==> config.mk <==
export PLATFORM = ihp-sg13g2
export DESIGN_NAME = fpu_issue_ctl_flat
export DESIGN_NICKNAME = d
export VERILOG_FILES = /design/src/rtl/fpu_issue_ctl_if.sv /design/src/rtl/fpu_issue_ctl.sv /design/src/flat_wrapper.sv
export SDC_FILE = /design/constraint.sdc
export NUM_CORES = 1
export LEC_CHECK = 0
export BUFFER_PORTS_ARGS = -buffer_cell sg13g2_buf_2
export CAP_MARGIN = 20
export CORE_ASPECT_RATIO = 0.6
export CORE_MARGIN = 20
export CORE_UTILIZATION = 51
export CTS_CLUSTER_SIZE = 4
export DETAILED_ROUTE_END_ITERATION = 6
export PLACE_DENSITY = 0.85
export SYNTH_ARGS = -nofsm -noshare
export SYNTH_HDL_FRONTEND = slang
export SYNTH_SLANG_ARGS = --single-unit
==> constraint.sdc <==
create_clock -name clk -period 1.4 [get_ports clk]
set_input_delay 0.21 -clock clk [delete_from_list [all_inputs] [get_ports clk]]
set_output_delay 0.21 -clock clk [all_outputs]
set_load 0.05 [all_outputs]
==> src/rtl/fpu_issue_ctl_if.sv <==
// Decode, FPU-issue and writeback signals of fpu_issue_ctl; master = decode/FPU side, slave = the controller.
// FPU_ISSUE_PERF_EN adds the two stall performance counters.
interface fpu_issue_ctl_if;
    logic [1:0]  in_valid;
    logic [12:0] in_op0;
    logic [12:0] in_op1;
    logic        in_ready;
    logic        flush;
    logic [2:0]  frm;
    logic        fpu_valid;
    logic        fpu_ready;
    logic [3:0]  fpu_op;
    logic        fpu_op_mod;
    logic [2:0]  fpu_rnd;
    logic [4:0]  fpu_rd;
    logic        wb_valid;
    logic [4:0]  wb_rd;
    logic [31:0] rd_busy;
    logic        q_empty;
    logic        rnd_err;
`ifdef FPU_ISSUE_PERF_EN
    logic [31:0] perf_stall_full;
    logic [31:0] perf_stall_outst;
`endif

    modport master (
        output in_valid, in_op0, in_op1, flush, frm, fpu_ready, wb_valid, wb_rd,
`ifdef FPU_ISSUE_PERF_EN
        input  perf_stall_full, perf_stall_outst,
`endif
        input  in_ready, fpu_valid, fpu_op, fpu_op_mod, fpu_rnd, fpu_rd, rd_busy, q_empty, rnd_err
    );

    modport slave (
        input  in_valid, in_op0, in_op1, flush, frm, fpu_ready, wb_valid, wb_rd,
`ifdef FPU_ISSUE_PERF_EN
        output perf_stall_full, perf_stall_outst,
`endif
        output in_ready, fpu_valid, fpu_op, fpu_op_mod, fpu_rnd, fpu_rd, rd_busy, q_empty, rnd_err
    );
endinterface

==> src/rtl/fpu_issue_ctl.sv <==
// In-order dual-enqueue / single-issue FPU sequencer with destination scoreboard and flush.
// Optional stall counters are enabled with `define FPU_ISSUE_PERF_EN.
module fpu_issue_ctl #(
    parameter int DEPTH     = 4,
    parameter int MAX_OUTST = 4
) (
    input logic           clk,
    input logic           rst,
    fpu_issue_ctl_if.slave bus
);
    localparam int PW = $clog2(DEPTH);
    localparam logic [PW:0] ROOM_FOR_TWO = (PW + 1)'(DEPTH - 2);
    localparam logic [3:0]  OUTST_LIMIT  = 4'(MAX_OUTST);

    logic [PW:0]   wr_ptr;
    logic [PW:0]   rd_ptr;
    logic [PW:0]   count;
    logic [12:0]   mem [DEPTH];
    logic [3:0]    outst;
    logic [31:0]   busy;
    logic [31:0]   busy_next;

    logic          has_entry;
    logic          in_ready;
    logic          fpu_valid;
    logic          issue;
    logic          enq_first;
    logic          enq_second;
    logic [12:0]   first_op;
    logic [PW-1:0] wr_idx;
    logic [PW-1:0] wr_idx_next;
    logic [PW-1:0] rd_idx;
    logic [12:0]   head;
    logic [2:0]    resolved_rnd;
    logic          wb_take;

    function automatic logic [PW-1:0] slot_of(input logic [PW-1:0] base, input int offset);
        return base + PW'(offset);
    endfunction

    assign count       = wr_ptr - rd_ptr;
    assign has_entry   = (count != '0);
    assign in_ready    = (count <= ROOM_FOR_TWO) && !bus.flush;
    assign fpu_valid   = has_entry && (outst < OUTST_LIMIT) && !bus.flush;
    assign issue       = fpu_valid && bus.fpu_ready;

    // A lone i1 op is still taken in order, it simply occupies the first free slot.
    assign enq_first   = in_ready && (bus.in_valid != 2'b00);
    assign enq_second  = in_ready && (bus.in_valid == 2'b11);
    assign first_op    = bus.in_valid[0] ? bus.in_op0 : bus.in_op1;
    assign wr_idx      = wr_ptr[PW-1:0];
    assign wr_idx_next = wr_idx + PW'(1);
    assign rd_idx      = rd_ptr[PW-1:0];

    assign head         = mem[rd_idx];
    assign resolved_rnd = (head[7:5] == 3'b111) ? bus.frm : head[7:5];

    // Payload reads zero while the queue is empty so the idle bus matches reset.
    assign bus.in_ready   = in_ready;
    assign bus.fpu_valid  = fpu_valid;
    assign bus.fpu_op     = has_entry ? head[12:9] : 4'd0;
    assign bus.fpu_op_mod = has_entry ? head[8]    : 1'b0;
    assign bus.fpu_rnd    = has_entry ? resolved_rnd : 3'd0;
    assign bus.fpu_rd     = has_entry ? head[4:0]  : 5'd0;
    assign bus.rnd_err    = issue && (resolved_rnd >= 3'd5);
    assign bus.rd_busy    = busy;
    assign bus.q_empty    = !has_entry && (outst == 4'd0);

    assign wb_take = bus.wb_valid && ((outst != 4'd0) || issue);

    always_ff @(posedge clk) begin
        if (enq_first) begin
            mem[wr_idx] <= first_op;
        end
        if (enq_second) begin
            mem[wr_idx_next] <= bus.in_op1;
        end
    end

    // Flush releases the scoreboard bits of every op still waiting in the queue.
    always_comb begin
        busy_next = busy;
        if (bus.flush) begin
            for (int i = 0; i < DEPTH; i++) begin
                if ((PW + 1)'(i) < count) begin
                    busy_next[mem[slot_of(rd_idx, i)][4:0]] = 1'b0;
                end
            end
        end
        if (enq_first) begin
            busy_next[first_op[4:0]] = 1'b1;
        end
        if (enq_second) begin
            busy_next[bus.in_op1[4:0]] = 1'b1;
        end
        if (bus.wb_valid) begin
            busy_next[bus.wb_rd] = 1'b0;
        end
    end

    always_ff @(posedge clk) begin
        if (rst) begin
            wr_ptr <= '0;
            rd_ptr <= '0;
            outst  <= 4'd0;
            busy   <= 32'd0;
        end else begin
            wr_ptr <= wr_ptr + (PW + 1)'(enq_first) + (PW + 1)'(enq_second);
            if (bus.flush) begin
                rd_ptr <= wr_ptr;
            end else if (issue) begin
                rd_ptr <= rd_ptr + (PW + 1)'(1);
            end
            case ({issue, wb_take})
                2'b10:   outst <= outst + 4'd1;
                2'b01:   outst <= outst - 4'd1;
                default: outst <= outst;
            endcase
            busy <= busy_next;
        end
    end

    wb_without_outstanding: assert property (@(posedge clk) disable iff (rst)
        !(bus.wb_valid && (outst == 4'd0)));

`ifdef FPU_ISSUE_PERF_EN
    logic [31:0] stall_full_cnt;
    logic [31:0] stall_outst_cnt;

    // Counters saturate rather than wrap and deliberately ignore flush.
    always_ff @(posedge clk) begin
        if (rst) begin
            stall_full_cnt  <= 32'd0;
            stall_outst_cnt <= 32'd0;
        end else begin
            if (bus.in_valid[0] && !in_ready && (stall_full_cnt != 32'hFFFF_FFFF)) begin
                stall_full_cnt <= stall_full_cnt + 32'd1;
            end
            if (has_entry && (outst == OUTST_LIMIT) && (stall_outst_cnt != 32'hFFFF_FFFF)) begin
                stall_outst_cnt <= stall_outst_cnt + 32'd1;
            end
        end
    end

    assign bus.perf_stall_full  = stall_full_cnt;
    assign bus.perf_stall_outst = stall_outst_cnt;
`endif
endmodule

==> src/flat_wrapper.sv <==
// flat-port wrapper written by rule: the top's interface ports become plain ports
module fpu_issue_ctl_flat 
#(
    parameter int DEPTH     = 4,
    parameter int MAX_OUTST = 4
)
  (clk, rst, bus_in_valid, bus_in_op0, bus_in_op1, bus_flush, bus_frm, bus_fpu_ready, bus_wb_valid, bus_wb_rd, bus_in_ready, bus_fpu_valid, bus_fpu_op, bus_fpu_op_mod, bus_fpu_rnd, bus_fpu_rd, bus_rd_busy, bus_q_empty, bus_rnd_err);
  fpu_issue_ctl_if bus_i ();
  input logic clk;
  input logic rst;
  input wire logic [$bits(bus_i.in_valid)-1:0] bus_in_valid;
  input wire logic [$bits(bus_i.in_op0)-1:0] bus_in_op0;
  input wire logic [$bits(bus_i.in_op1)-1:0] bus_in_op1;
  input wire logic [$bits(bus_i.flush)-1:0] bus_flush;
  input wire logic [$bits(bus_i.frm)-1:0] bus_frm;
  input wire logic [$bits(bus_i.fpu_ready)-1:0] bus_fpu_ready;
  input wire logic [$bits(bus_i.wb_valid)-1:0] bus_wb_valid;
  input wire logic [$bits(bus_i.wb_rd)-1:0] bus_wb_rd;
  output wire logic [$bits(bus_i.in_ready)-1:0] bus_in_ready;
  output wire logic [$bits(bus_i.fpu_valid)-1:0] bus_fpu_valid;
  output wire logic [$bits(bus_i.fpu_op)-1:0] bus_fpu_op;
  output wire logic [$bits(bus_i.fpu_op_mod)-1:0] bus_fpu_op_mod;
  output wire logic [$bits(bus_i.fpu_rnd)-1:0] bus_fpu_rnd;
  output wire logic [$bits(bus_i.fpu_rd)-1:0] bus_fpu_rd;
  output wire logic [$bits(bus_i.rd_busy)-1:0] bus_rd_busy;
  output wire logic [$bits(bus_i.q_empty)-1:0] bus_q_empty;
  output wire logic [$bits(bus_i.rnd_err)-1:0] bus_rnd_err;
  assign bus_i.in_valid = bus_in_valid;
  assign bus_i.in_op0 = bus_in_op0;
  assign bus_i.in_op1 = bus_in_op1;
  assign bus_i.flush = bus_flush;
  assign bus_i.frm = bus_frm;
  assign bus_i.fpu_ready = bus_fpu_ready;
  assign bus_i.wb_valid = bus_wb_valid;
  assign bus_i.wb_rd = bus_wb_rd;
  assign bus_in_ready = bus_i.in_ready;
  assign bus_fpu_valid = bus_i.fpu_valid;
  assign bus_fpu_op = bus_i.fpu_op;
  assign bus_fpu_op_mod = bus_i.fpu_op_mod;
  assign bus_fpu_rnd = bus_i.fpu_rnd;
  assign bus_fpu_rd = bus_i.fpu_rd;
  assign bus_rd_busy = bus_i.rd_busy;
  assign bus_q_empty = bus_i.q_empty;
  assign bus_rnd_err = bus_i.rnd_err;
  fpu_issue_ctl #(.DEPTH(DEPTH), .MAX_OUTST(MAX_OUTST)) u_core (.clk(clk), .rst(rst), .bus(bus_i));
endmodule
# Yosys cells after proc, flatten, opt, wreduce, memory -nomap -nowiden
# Memory sizes are Yosys's and may differ from the RTL's. A register that Yosys moved wholly into a read port is not among the register bits.
# Index checks and enable logic that the tools add are counted.
# word_totals
register_bits	42
n_memories	1
mem_bits_rw	52
inputBits	41
# memory_table
name	depth	word_bits	rd	rd_ports_with_merged_regs	wr	line_no	text
u_core.mem	4	13	4	1	2	fpu_issue_ctl.sv:18	logic [12:0] mem [DEPTH];
# classes
n_addsub	10
n_eq_ne	4
n_reduce_logical	25
magnitude_cmp	21
n_mux	40
bitwise	12
# op_table
op	count
32-bit 2-to-1 mux	11
32-bit bitwise AND	5
32-bit NOT	5
32-bit bitwise OR	2
5-bit by 6-bit < comparator with 1-bit output (second input constant)	7
1-bit demux with 5-bit select	7
5-bit by 1-bit greater-or-equal comparator with 1-bit output (second input constant)	7
1-bit logical AND	16
13-bit 2-to-1 mux	1
1-bit 2-to-1 mux	12
3-bit 2-to-1 mux	4
4-bit one-hot mux with 2 select lines	1
3-bit by 1-bit adder with 3-bit output	2
1-bit by 3-bit < comparator with 1-bit output (first input constant)	2
2-bit by 3-bit < comparator with 1-bit output (first input constant)	2
2-bit nonzero test	3
5-bit 2-to-1 mux	1
2-bit by 1-bit adder with 2-bit output (second input constant)	2
2-bit adder (second input constant)	2
4-bit by 1-bit adder with 4-bit output (second input constant)	1
2-bit == test (second input constant)	2
4-bit zero test	1
4-bit by 3-bit < comparator with 1-bit output (second input constant)	1
2-bit 2-to-1 mux	2
12 further kinds	13

# Logic depth before layout (Yosys ltp)
# Gate-level depths: netlist (run 1).
# depth
word_depth	23
depth_mapped	11
ltp_nobuf	6

# Worst setup path before layout (run 1)
# OpenSTA, ideal clock, no wires.
# synth_path
path_kind	reg-to-output
startpoint	register u_core.rd_ptr[1]
endpoint	output bus_q_empty
path_slack_ps	-260
stages_incl_launch_ff	6
arrival_ps	1450
cell_sequence	dfrbpq_1 -> buf_8 -> xor2_1 -> or4_2 -> buf_2 -> nor4_1
# synth_via
elab_chain_len	4
# synth_rtl
item	line_no	text
from (decl)	fpu_issue_ctl.sv:16	logic [PW:0] rd_ptr;
from (signal assigned)	fpu_issue_ctl.sv:110	rd_ptr <= wr_ptr;
from (signal assigned)	fpu_issue_ctl.sv:112	rd_ptr <= rd_ptr + (PW + 1)'(1);
3-bit subtractor	fpu_issue_ctl.sv:41	assign count = wr_ptr - rd_ptr;
3-bit nonzero test	fpu_issue_ctl.sv:42	assign has_entry = (count != '0);
1-bit zero test	fpu_issue_ctl.sv:67	assign bus.q_empty = !has_entry && (outst == 4'd0);
1-bit logical AND	fpu_issue_ctl.sv:67	
to (decl)	flat_wrapper.sv:26	output wire logic [$bits(bus_i.q_empty)-1:0] bus_q_empty;
# No other way between the ends.

==> flow_summary.toml, run 1 <==
[outcome]
status = "complete, but fails checks"
failed_checks = "fanout limit, setup timing"

[yosys]
synth_area_mm2 = 0.01453
synth_top_area_share = 0.3236
synth_top_area_cell = "dfrbpq_1"
syn_avg_cell_area_um2 = 14.69
ys_types = 40
synthTopCellsByArea = "dfrbpq_1 32%, mux4_1 7.3%, nand2_1 6.0%, nand3_1 5.5%, a22oi_1 4.8%"
synthMuxAreaShare = 0.1185
synth_most_common_cell = "nand2_1"
ys_ff_latch = 96
ys.flop_type = "dfrbpq_1"
ys.warnings.count = 1
syn_inst = 989
synth_commonest_cells = "121 x nand2_1, 96 x dfrbpq_1, 88 x nand3_1"
synth_comb_area_leader = "simple AND/OR/NAND/NOR gates"
synth-simple-area-share = 0.3000
ys_seq_area_frac = 0.3236
synth_compound_area_frac = 0.1399
synthXorXnorAreaFrac = 0.009989

[setup_path]
reg2reg_to = "u_core.mem[0][3]$_DFFE_PP_"
critical_path.max_fanout = 4
endpoint_kind = "flop"
crit_type = "reg -> reg"
cp.arrival_ns = 2.11
startpoint_type = "flop"
reg2reg_from = "u_core.rd_ptr[2]$_SDFFE_PP0P_"
reg2reg_depth = 12
critical_path_required_ns = 1.56
reg2reg_setup_slack_ns = -0.55

[sta]
drv_fanout = 1
hold_violations = 0
clock_skew_ns = 0.006567
finalCritPeriodShare = 1.391
min_period_ns = 1.947
rsz0062_at_grt = "true"
tightest_slew_ns = 0.5865
fin_ws_ns = -0.5468
max_slew_margin = 0.7661
drv_slew = 0
maxClockFrequency_mhz = 513.7
tns_ns = -33.92
finalSetupViolations = 113

[min_path]
hold_class = "in -> reg"
hold_path.startpoint = "bus_in_op0[8]"
whs_path_depth = 3
min_to = "u_core.mem[2][8]$_DFFE_PP_"

[route]
drt_iter0_markers = 1587
drcViolationCount = 0
antenna_left = 0
wl_per_cell_um = 40.85
vias_per_cell = 7.783
routed_wl_mm = 59.19
first_pass_iters = 5
via_count = 11277

[floorplanning]
die_y_um = 170.8
rows = 33
core_area_mm2 = 0.02712
nWellTaps = 0
chipWidth_um = 257.9
initial_utilization = 0.5358
ioPinCount = 90
dieArea_mm2 = 0.04404

[power_and_ir_drop]
vdd_drop_max_v = 0.01739
powerDensity_mw_per_mm2 = 717.1
p_leak_uw = 0.6266

[clock_network]
numCtsBuffers = 17
clk_latency_ns = 0.31
cts_root_buf = "buf_8"
h-tree-depth = 4
cts_sinks = 96
cts.path.max_buffers = 2
cts_tree = "built"
clk_pin_slew_ns = 0.03

[final_layout]
fin_nets = 1478
antennaDiodeCount = 0
syn2layout_area_growth_pct = 40.08
drive_gt1_frac = 0.2553
stdcell_count = 1449

[job]
maxCapViolCount = 0

[global_route]
use_metal3 = 0.2362
grt_pass1_vias = 9825
grt_max_degree = 17
gr-total-overflow = 0
use_metal4 = 0.02960
grt_pass1_wl_mm = 74.44
grt_use_metal2 = 0.3347
top_usage_layer = "Metal2"
track_usage = 0.1508
antenna_found_initial = 0

[placed_design]
port_buffers = 89
place_hpwl_mm = 33.90
gp_congestion = 0.6092
placed_cells = 1338
[stage by stage]
stage          hold slack (ns)  worst slack, ns    util  total power, uW  cell area, um2
3_5_place_dp            0.2755          -0.2652  0.6413             9702           17390
6_report                0.1036          -0.5468  0.7506            14600           20360
3_3_place_gp            0.2794          -0.1930  0.6413             9522           17390
5_1_grt                0.09819          -0.5472  0.7506            14850           20360
4_1_cts                0.06761          -0.2251  0.7209            13230           19550
2_1_floorplan           0.2629         0.002472       -             7873           15280
[sequential cells by signal, summed over array words and instances, names as in the netlist, named ones only]
signal	flops
u_core.wr_ptr	3
u_core.mem	52
u_core.bus.rd_busy	32
u_core.outst	4
u_core.rd_ptr	3
[cell families (layout without fill, tap and decap cells)]
group | after synthesis | in the layout
XOR/XNOR | 10 | 10
flip-flops | 96 | 96
other | 1 | 96
buffers and inverters | 161 | 526
AND/OR/NAND/NOR | 466 | 466
AO/OA/AOI/OAI | 191 | 191
multiplexers | 64 | 64
[report_power, final]
part | total, uW | switching, uW | internal [uW]
clock network | 2850 | 1020 | 1830
logic | 6480 | 3640 | 2840
registers | 5270 | 590 | 4680
total | 14600 | 5250 | 9350
[cell usage in the layout, fill, tap and decap left out, types with 24 or more instances in the layout]
cell / count
buf_1: 231
buf_2: 125
nand2_1: 110
tiehi: 96
dfrbpq_1: 89
nand3_1: 88
buf_8: 67
a22oi_1: 64
inv_1: 48
o21ai_1: 35
mux2_1: 35
nand2b_1: 34
a21oi_1: 30
nand4_1: 30
mux4_1: 28
nor3_1: 27
buf_16: 26
a221oi_1: 25
nor3_2: 24
buf_4: 24
[worst max-delay path: stages, from the launching register on]
cell      delay (ns)
dfrbpq_2        0.20
buf_8           0.08
xnor2_1         0.15
nor4_2          0.28
buf_1           0.14
buf_2           0.11
or4_2           0.14
buf_2           0.09
nand3_1         0.10
buf_4           0.12
buf_2           0.10
a22oi_1         0.15
o21ai_1         0.15
[repair_timing]
item | CTS | global route
cloned | 0 | 0
setup endpoints to repair | 111 | 112
pin swaps | 78 | 82
setup buffers | 58 | 35
hold buffers | 0 | 0
resized for setup | 146 | 84
[worst max path at each step]
stage	start	end	slack, ns	cells past startpoint
after floorplan	u_core.rd_ptr[0]$_SDFFE_PP0P_	u_core.mem[3][4]$_DFFE_PP_	0.002	9
after global placement	u_core.rd_ptr[0]$_SDFFE_PP0P_	u_core.bus.rd_busy[25]$_SDFF_PP0_	-0.19	10
after detailed placement	u_core.rd_ptr[2]$_SDFFE_PP0P_	u_core.bus.rd_busy[29]$_SDFF_PP0_	-0.27	10
after CTS	u_core.rd_ptr[2]$_SDFFE_PP0P_	bus_in_ready	-0.23	8
after global routing	u_core.rd_ptr[2]$_SDFFE_PP0P_	u_core.mem[0][3]$_DFFE_PP_	-0.55	12
final	u_core.rd_ptr[2]$_SDFFE_PP0P_	u_core.mem[0][3]$_DFFE_PP_	-0.55	12
[per-layer routing]
metal	wire length, um	part of all wire	vias up
Metal5	2861	0.048	-
Metal2	22040	0.37	5057
Metal3	23200	0.39	1438
Metal4	11080	0.19	311
Metal1	-	-	4471
[layout make-up]
class / count / area (um2)
tie: 96 / 696.7
clock buffer: 31 / 851.0
timing repair buffer: 442 / 5068
multi-input combinational: 731 / 8729
inverter: 53 / 297.6
sequential: 96 / 4716
fill: 1042 / 6766
(Power assumes the default switching activity.)
==> run 2: changes to the inputs <==
--- a/config.mk
+++ b/config.mk
@@ -6,7 +6,6 @@
 export NUM_CORES = 1
 export LEC_CHECK = 0
 export BUFFER_PORTS_ARGS = -buffer_cell sg13g2_buf_2
-export CAP_MARGIN = 20
 export CORE_ASPECT_RATIO = 0.6
 export CORE_MARGIN = 20
 export CORE_UTILIZATION = 51
==> constraint.sdc (replaced) <==
create_clock -name clk -period 1.4 [get_ports clk]
set_input_delay 0.21 -clock clk [delete_from_list [all_inputs] [get_ports clk]]
set_output_delay 0.21 -clock clk [all_outputs]
set_load 0.005 [all_outputs]
==> flow_summary.toml, run 2 (synthesis results as in run 1) <==
[clock_network]
cts_root_buf = "buf_8"
cts_tree = "built"
clk_latency_ns = 0.31
numCtsBuffers = 17
cts_hold_buf = 0
cts_sinks = 96
clk_pin_slew_ns = 0.03
h-tree-depth = 4
cts.path.max_buffers = 2

[route]
antenna_left = 0
wl_per_cell_um = 37.15
via_count = 10816
drt_iter0_markers = 1440
first_pass_iters = 5
routed_wl_mm = 54.24
drcViolationCount = 0
vias_per_cell = 7.408

[sta]
max_slew_margin = 0.7974
drv_fanout = 1
finalSetupViolations = 108
rsz0062_at_grt = "true"
clock_skew_ns = 0.008101
min_period_ns = 1.703
drv_slew = 0
maxClockFrequency_mhz = 587.2
tightest_slew_ns = 0.5080
hold_ws_ns = 0.09050
hold_violations = 0
finalCritPeriodShare = 1.217
fin_ws_ns = -0.3031

[placed_design]
gp_congestion = 0.6392
place_hpwl_mm = 33.37
port_buffers = 89

[power_and_ir_drop]
combinationalPowerShare = 0.421
p_clk_frac = 0.204
powerDensity_mw_per_mm2 = 691.7
p_sw_frac = 0.3362
power_frac_seq = 0.374
p_int_uw = 9253
p_sw_uw = 4686
vdd_drop_max_v = 0.02119
p_leak_uw = 0.6370
total_power_uw = 13940

[setup_path]
reg2reg_from = "u_core.wr_ptr[2]$_SDFF_PP0_"
cp.arrival_ns = 1.86
crit_type = "reg -> reg"
crit_path_max_incr_delay_ns = 0.19
critical_path_required_ns = 1.56
path_cells = "xor2_1 > buf_2 > nor4_2 > nor4_2 > buf_4 > nor2_2 > buf_8 > buf_8 > buf_16 > buf_1 > nand2b_1 > buf_4 > a221oi_1"
path_buf_inv = 7
startpoint_type = "flop"
critical_path.max_fanout = 6
worst-path-stages = 13
endpoint_kind = "flop"
crit_family = "buffers and inverters"
cp_slowest_cell = "dfrbpq_2"
reg2reg_to = "u_core.bus.rd_busy[0]$_SDFF_PP0_"
reg2reg_setup_slack_ns = -0.30
reg2reg_depth = 13

[global_route]
track_usage = 0.1447
grt_use_metal2 = 0.3222
gr-total-overflow = 0
grt_max_degree = 17
antenna_found_initial = 0
use_metal4 = 0.02368
use_metal3 = 0.2278
grt_pass1_wl_mm = 71.66
grt_pass1_vias = 9648
top_usage_layer = "Metal2"

[floorplanning]
initial_utilization = 0.5358
ioPinCount = 90
rows = 33
dieArea_mm2 = 0.04404
nWellTaps = 0
chipWidth_um = 257.9
die_y_um = 170.8
core_area_mm2 = 0.02712

[final_layout]
syn2layout_area_growth_pct = 38.65
antennaDiodeCount = 0
nFillCells = 1042
largest_reg_flops = 52
drive_gt1_frac = 0.2658
fin_nets = 1489
regMostFlops = "u_core.mem"
mostFrequentLayoutCells = "216 x buf_1, 173 x buf_2, 103 x nand2_1"
mostFrequentLayoutCell = "buf_1"

[outcome]
status = "complete, but fails checks"
failed_checks = "fanout limit, setup timing"

[job]
maxCapViolCount = 0

[min_path]
hold_class = "in -> reg"
min_to = "u_core.mem[2][8]$_DFFE_PP_"
whs_path_depth = 3
hold_path.startpoint = "bus_in_op0[8]"
-- run 2: metal layers --
metal	wire (um)	vias up
Metal1	-	4497
Metal2	21010	4843
Metal3	22070	1309
Metal4	8983	167
Metal5	2179	-
-- run 2: final cells by class --
class / instances / area, um2 / share of cell area
Multi-Input combinational cell: 731 / 8693 / 0.4314
Timing Repair Buffer: 453 / 4899 / 0.2431
Sequential cell: 96 / 4714 / 0.2339
Clock buffer: 31 / 851.0 / 0.04223
Tie cell: 96 / 696.7 / 0.03458
Inverter: 53 / 297.6 / 0.01477
-- run 2: power groups by stage --
stage / clock (uW) / combinational [uW] / sequential [uW]
after global routing: 2950 / 6050 / 5250
final: 2850 / 5870 / 5220
after global placement: 0 / 4160 / 5090
after CTS: 2810 / 4910 / 5110
after detailed placement: 0 / 4320 / 5130
after floorplan: 0 / 2680 / 4940
-- run 2: repair_timing --
item,4_1_cts,5_1_grt
cloned,0,0
setup endpoints to repair,109,109
gates resized for setup,118,87
pin swaps,91,95
hold endpoints to repair,0,0
setup buffers,62,50
-- run 2: worst min-delay path, stage by stage --
cell and delay (ns):
buf_2 0.08, nand2_1 0.04, nand2_1 0.04
-- run 2: through the flow --
step	area, um2	instances	worst slack [ns]	setup TNS, ns	utilization
finish	20150	1460	-0.3031	-19.57	0.7429
global route	20150	1460	-0.3349	-25.03	0.7429
CTS	19350	1419	-0.2373	-13.89	0.7134
detailed placement	17420	1337	-0.2366	-11.23	0.6423
global placement	17420	1337	-0.1646	-4.212	0.6423
floorplan	15260	1084	0.002472	0	-
-- run 2: how the worst max path moves through the flow --
stage / start / end / slack [ns]
final: u_core.wr_ptr[2]$_SDFF_PP0_ / u_core.bus.rd_busy[0]$_SDFF_PP0_ / -0.30
after global placement: u_core.rd_ptr[1]$_SDFFE_PP0P_ / u_core.bus.rd_busy[26]$_SDFF_PP0_ / -0.16
after detailed placement: u_core.rd_ptr[1]$_SDFFE_PP0P_ / u_core.bus.rd_busy[25]$_SDFF_PP0_ / -0.24
after global routing: u_core.wr_ptr[2]$_SDFF_PP0_ / u_core.bus.rd_busy[0]$_SDFF_PP0_ / -0.33
after floorplan: u_core.rd_ptr[0]$_SDFFE_PP0P_ / u_core.mem[3][4]$_DFFE_PP_ / 0.002
after CTS: u_core.wr_ptr[2]$_SDFF_PP0_ / bus_in_ready / -0.24
==> run 3: changes to the inputs <==
--- a/config.mk
+++ b/config.mk
@@ -11,7 +11,7 @@
 export CORE_UTILIZATION = 51
 export CTS_CLUSTER_SIZE = 4
 export DETAILED_ROUTE_END_ITERATION = 6
-export PLACE_DENSITY = 0.85
+export PLACE_DENSITY = 0.82
 export SYNTH_ARGS = -nofsm -noshare
 export SYNTH_HDL_FRONTEND = slang
 export SYNTH_SLANG_ARGS = --single-unit
==> constraint.sdc (replaced) <==
create_clock -name clk -period 2.1 [get_ports clk]
set_input_delay 0.315 -clock clk [delete_from_list [all_inputs] [get_ports clk]]
set_output_delay 0.315 -clock clk [all_outputs]
set_load 0.005 [all_outputs]
==> flow_summary.toml, run 3 (synthesis results as in run 1) <==
[outcome]
failed_checks = "fanout limit"
status = "complete, but fails checks"

[final_layout]
regMostFlops = "u_core.mem"
multi_input_area_mm2 = 0.008274
drive_gt1_frac = 0.1327
syn2layout_area_growth_pct = 11.46
final-seq-area_mm2 = 0.004705
antennaDiodeCount = 0
nFillCells = 1487
mostFrequentLayoutCells = "121 x nand2_1, 105 x buf_2, 96 x tiehi"
mostFrequentLayoutCell = "nand2_1"
fin_nets = 1211
stdcell_count = 1168
largest_reg_flops = 52

[clock_network]
cts_sinks = 96
cts.path.max_buffers = 2
cts_root_buf = "buf_8"
clk_pin_slew_ns = 0.03
clk_latency_ns = 0.31
numCtsBuffers = 17
h-tree-depth = 4
cts_tree = "built"

[setup_path]
reg2reg_from = "u_core.rd_ptr[1]$_SDFFE_PP0P_"
worst-path-stages = 6
startpoint_type = "flop"
path_cells = "buf_1 > nor4_2 > nor4_2 > buf_2 > nor2_2 > buf_2"
endpoint_kind = "output pin"
critical_path_required_ns = 1.78
crit_type = "reg -> out"
path_buf_inv = 3
cp_slowest_cell = "buf_1"
crit_family = "buffers and inverters"
critical_path.max_fanout = 8
startpoint = "u_core.rd_ptr[1]$_SDFFE_PP0P_"
reg2reg_depth = 9
crit_path_max_incr_delay_ns = 0.31
cp.arrival_ns = 1.66

[global_route]
antenna_found_initial = 0
grt_max_degree = 17
grt_pass1_vias = 8236
track_usage = 0.1171
gr-total-overflow = 0
grt_pass1_wl_mm = 58.51

[floorplanning]
ioPinCount = 90
dieArea_mm2 = 0.04404
die_y_um = 170.8
core_area_mm2 = 0.02712
chipWidth_um = 257.9
nWellTaps = 0
rows = 33
initial_utilization = 0.5358

[job]
maxCapViolCount = 0

[min_path]
hold_class = "in -> reg"
whs_path_depth = 3
hold_path.startpoint = "bus_in_op0[12]"

[placed_design]
gp_congestion = 0.6197
port_buffers = 89
place_hpwl_mm = 31.15
placed_cells = 1150

[sta]
rsz0062_at_grt = "false"
finalSetupViolations = 0
tns_ns = 0
min_period_ns = 1.979
hold_violations = 0
max_slew_margin = 0.7660
finalCritPeriodShare = 0.9422
drv_fanout = 1
tightest_slew_ns = 0.5867
clock_skew_ns = 0.02426
drv_slew = 0
maxClockFrequency_mhz = 505.4

[route]
drt_iter0_markers = 613
via_count = 8424
routed_wl_mm = 39.37
wl_per_cell_um = 33.71
drcViolationCount = 0
first_pass_iters = 5
antenna_left = 0
vias_per_cell = 7.212

[power_and_ir_drop]
total_power_uw = 7518
p_leak_uw = 0.7639
powerDensity_mw_per_mm2 = 464.1
vdd_drop_max_v = 0.008294
## run 3: cell types whose count changed in the layout (fill, tap and decap cells not counted), sizes merged
| cell | previous run | this run |
|---|---|---|
| buf | 484 | 192 |
## run 3: area by class of cell
| cell class | instances | share of cell area |
|---|---|---|
| Clock buffer | 17 | 0.04626 |
| Inverter | 53 | 0.01803 |
| Multi-Input combinational cell | 731 | 0.5108 |
| Sequential cell | 96 | 0.2904 |
| Tie cell | 96 | 0.04301 |
| Timing Repair Buffer | 175 | 0.09151 |
## run 3: worst paths after layout
kind | slack (ns) | endpoint
max | 0.12 | bus_in_ready
min | 0.19 | u_core.mem[0][12]$_DFFE_PP_
max reg2reg | 0.12 | u_core.bus.rd_busy[15]$_SDFF_PP0_
min reg2reg | 0.29 | u_core.outst[3]$_SDFFE_PP0P_
## run 3: per-stage QoR
stage	instance area [um2]	util	setup slack, ns	hold WS, ns
after floorplan	15220	-	0.6016	0.2629
after global placement	15430	0.5688	0.2479	0.2778
after detailed placement	15430	0.5688	0.1813	0.2881
after CTS	16180	0.5967	0.1017	0.1627
after global routing	16200	0.5972	0.03032	0.1517
final	16200	0.5972	0.1214	0.1941
## run 3: what timing repair did
action / in CTS / in global routing
setup endpoints to repair: 8 / 10
endpoints found under the hold margin: 0 / 0
resized for setup: 0 / 3
hold buffers: 0 / 0
setup buffers: 1 / 0
## run 3: per-layer routing
metal   global-route usage  part of all wire  vias up  routed length, um
Metal1                   -                 -     3910                  -
Metal2              0.2391              0.40     3879              15620
Metal3              0.2177              0.50      555              19850
Metal4            0.003813             0.066       80               2608
Metal5            0.008440             0.033        -               1289
## run 3: worst min-delay path, delay by kind of cell
family	cells	cell delay [ns]
simple gates	2	0.08
buf+inv	1	0.07
## run 3: where the power goes
part	switching, uW	internal (uW)
Sequential	329	3120
Clock	597	1140
Combinational	1420	914
Total	2350	5170
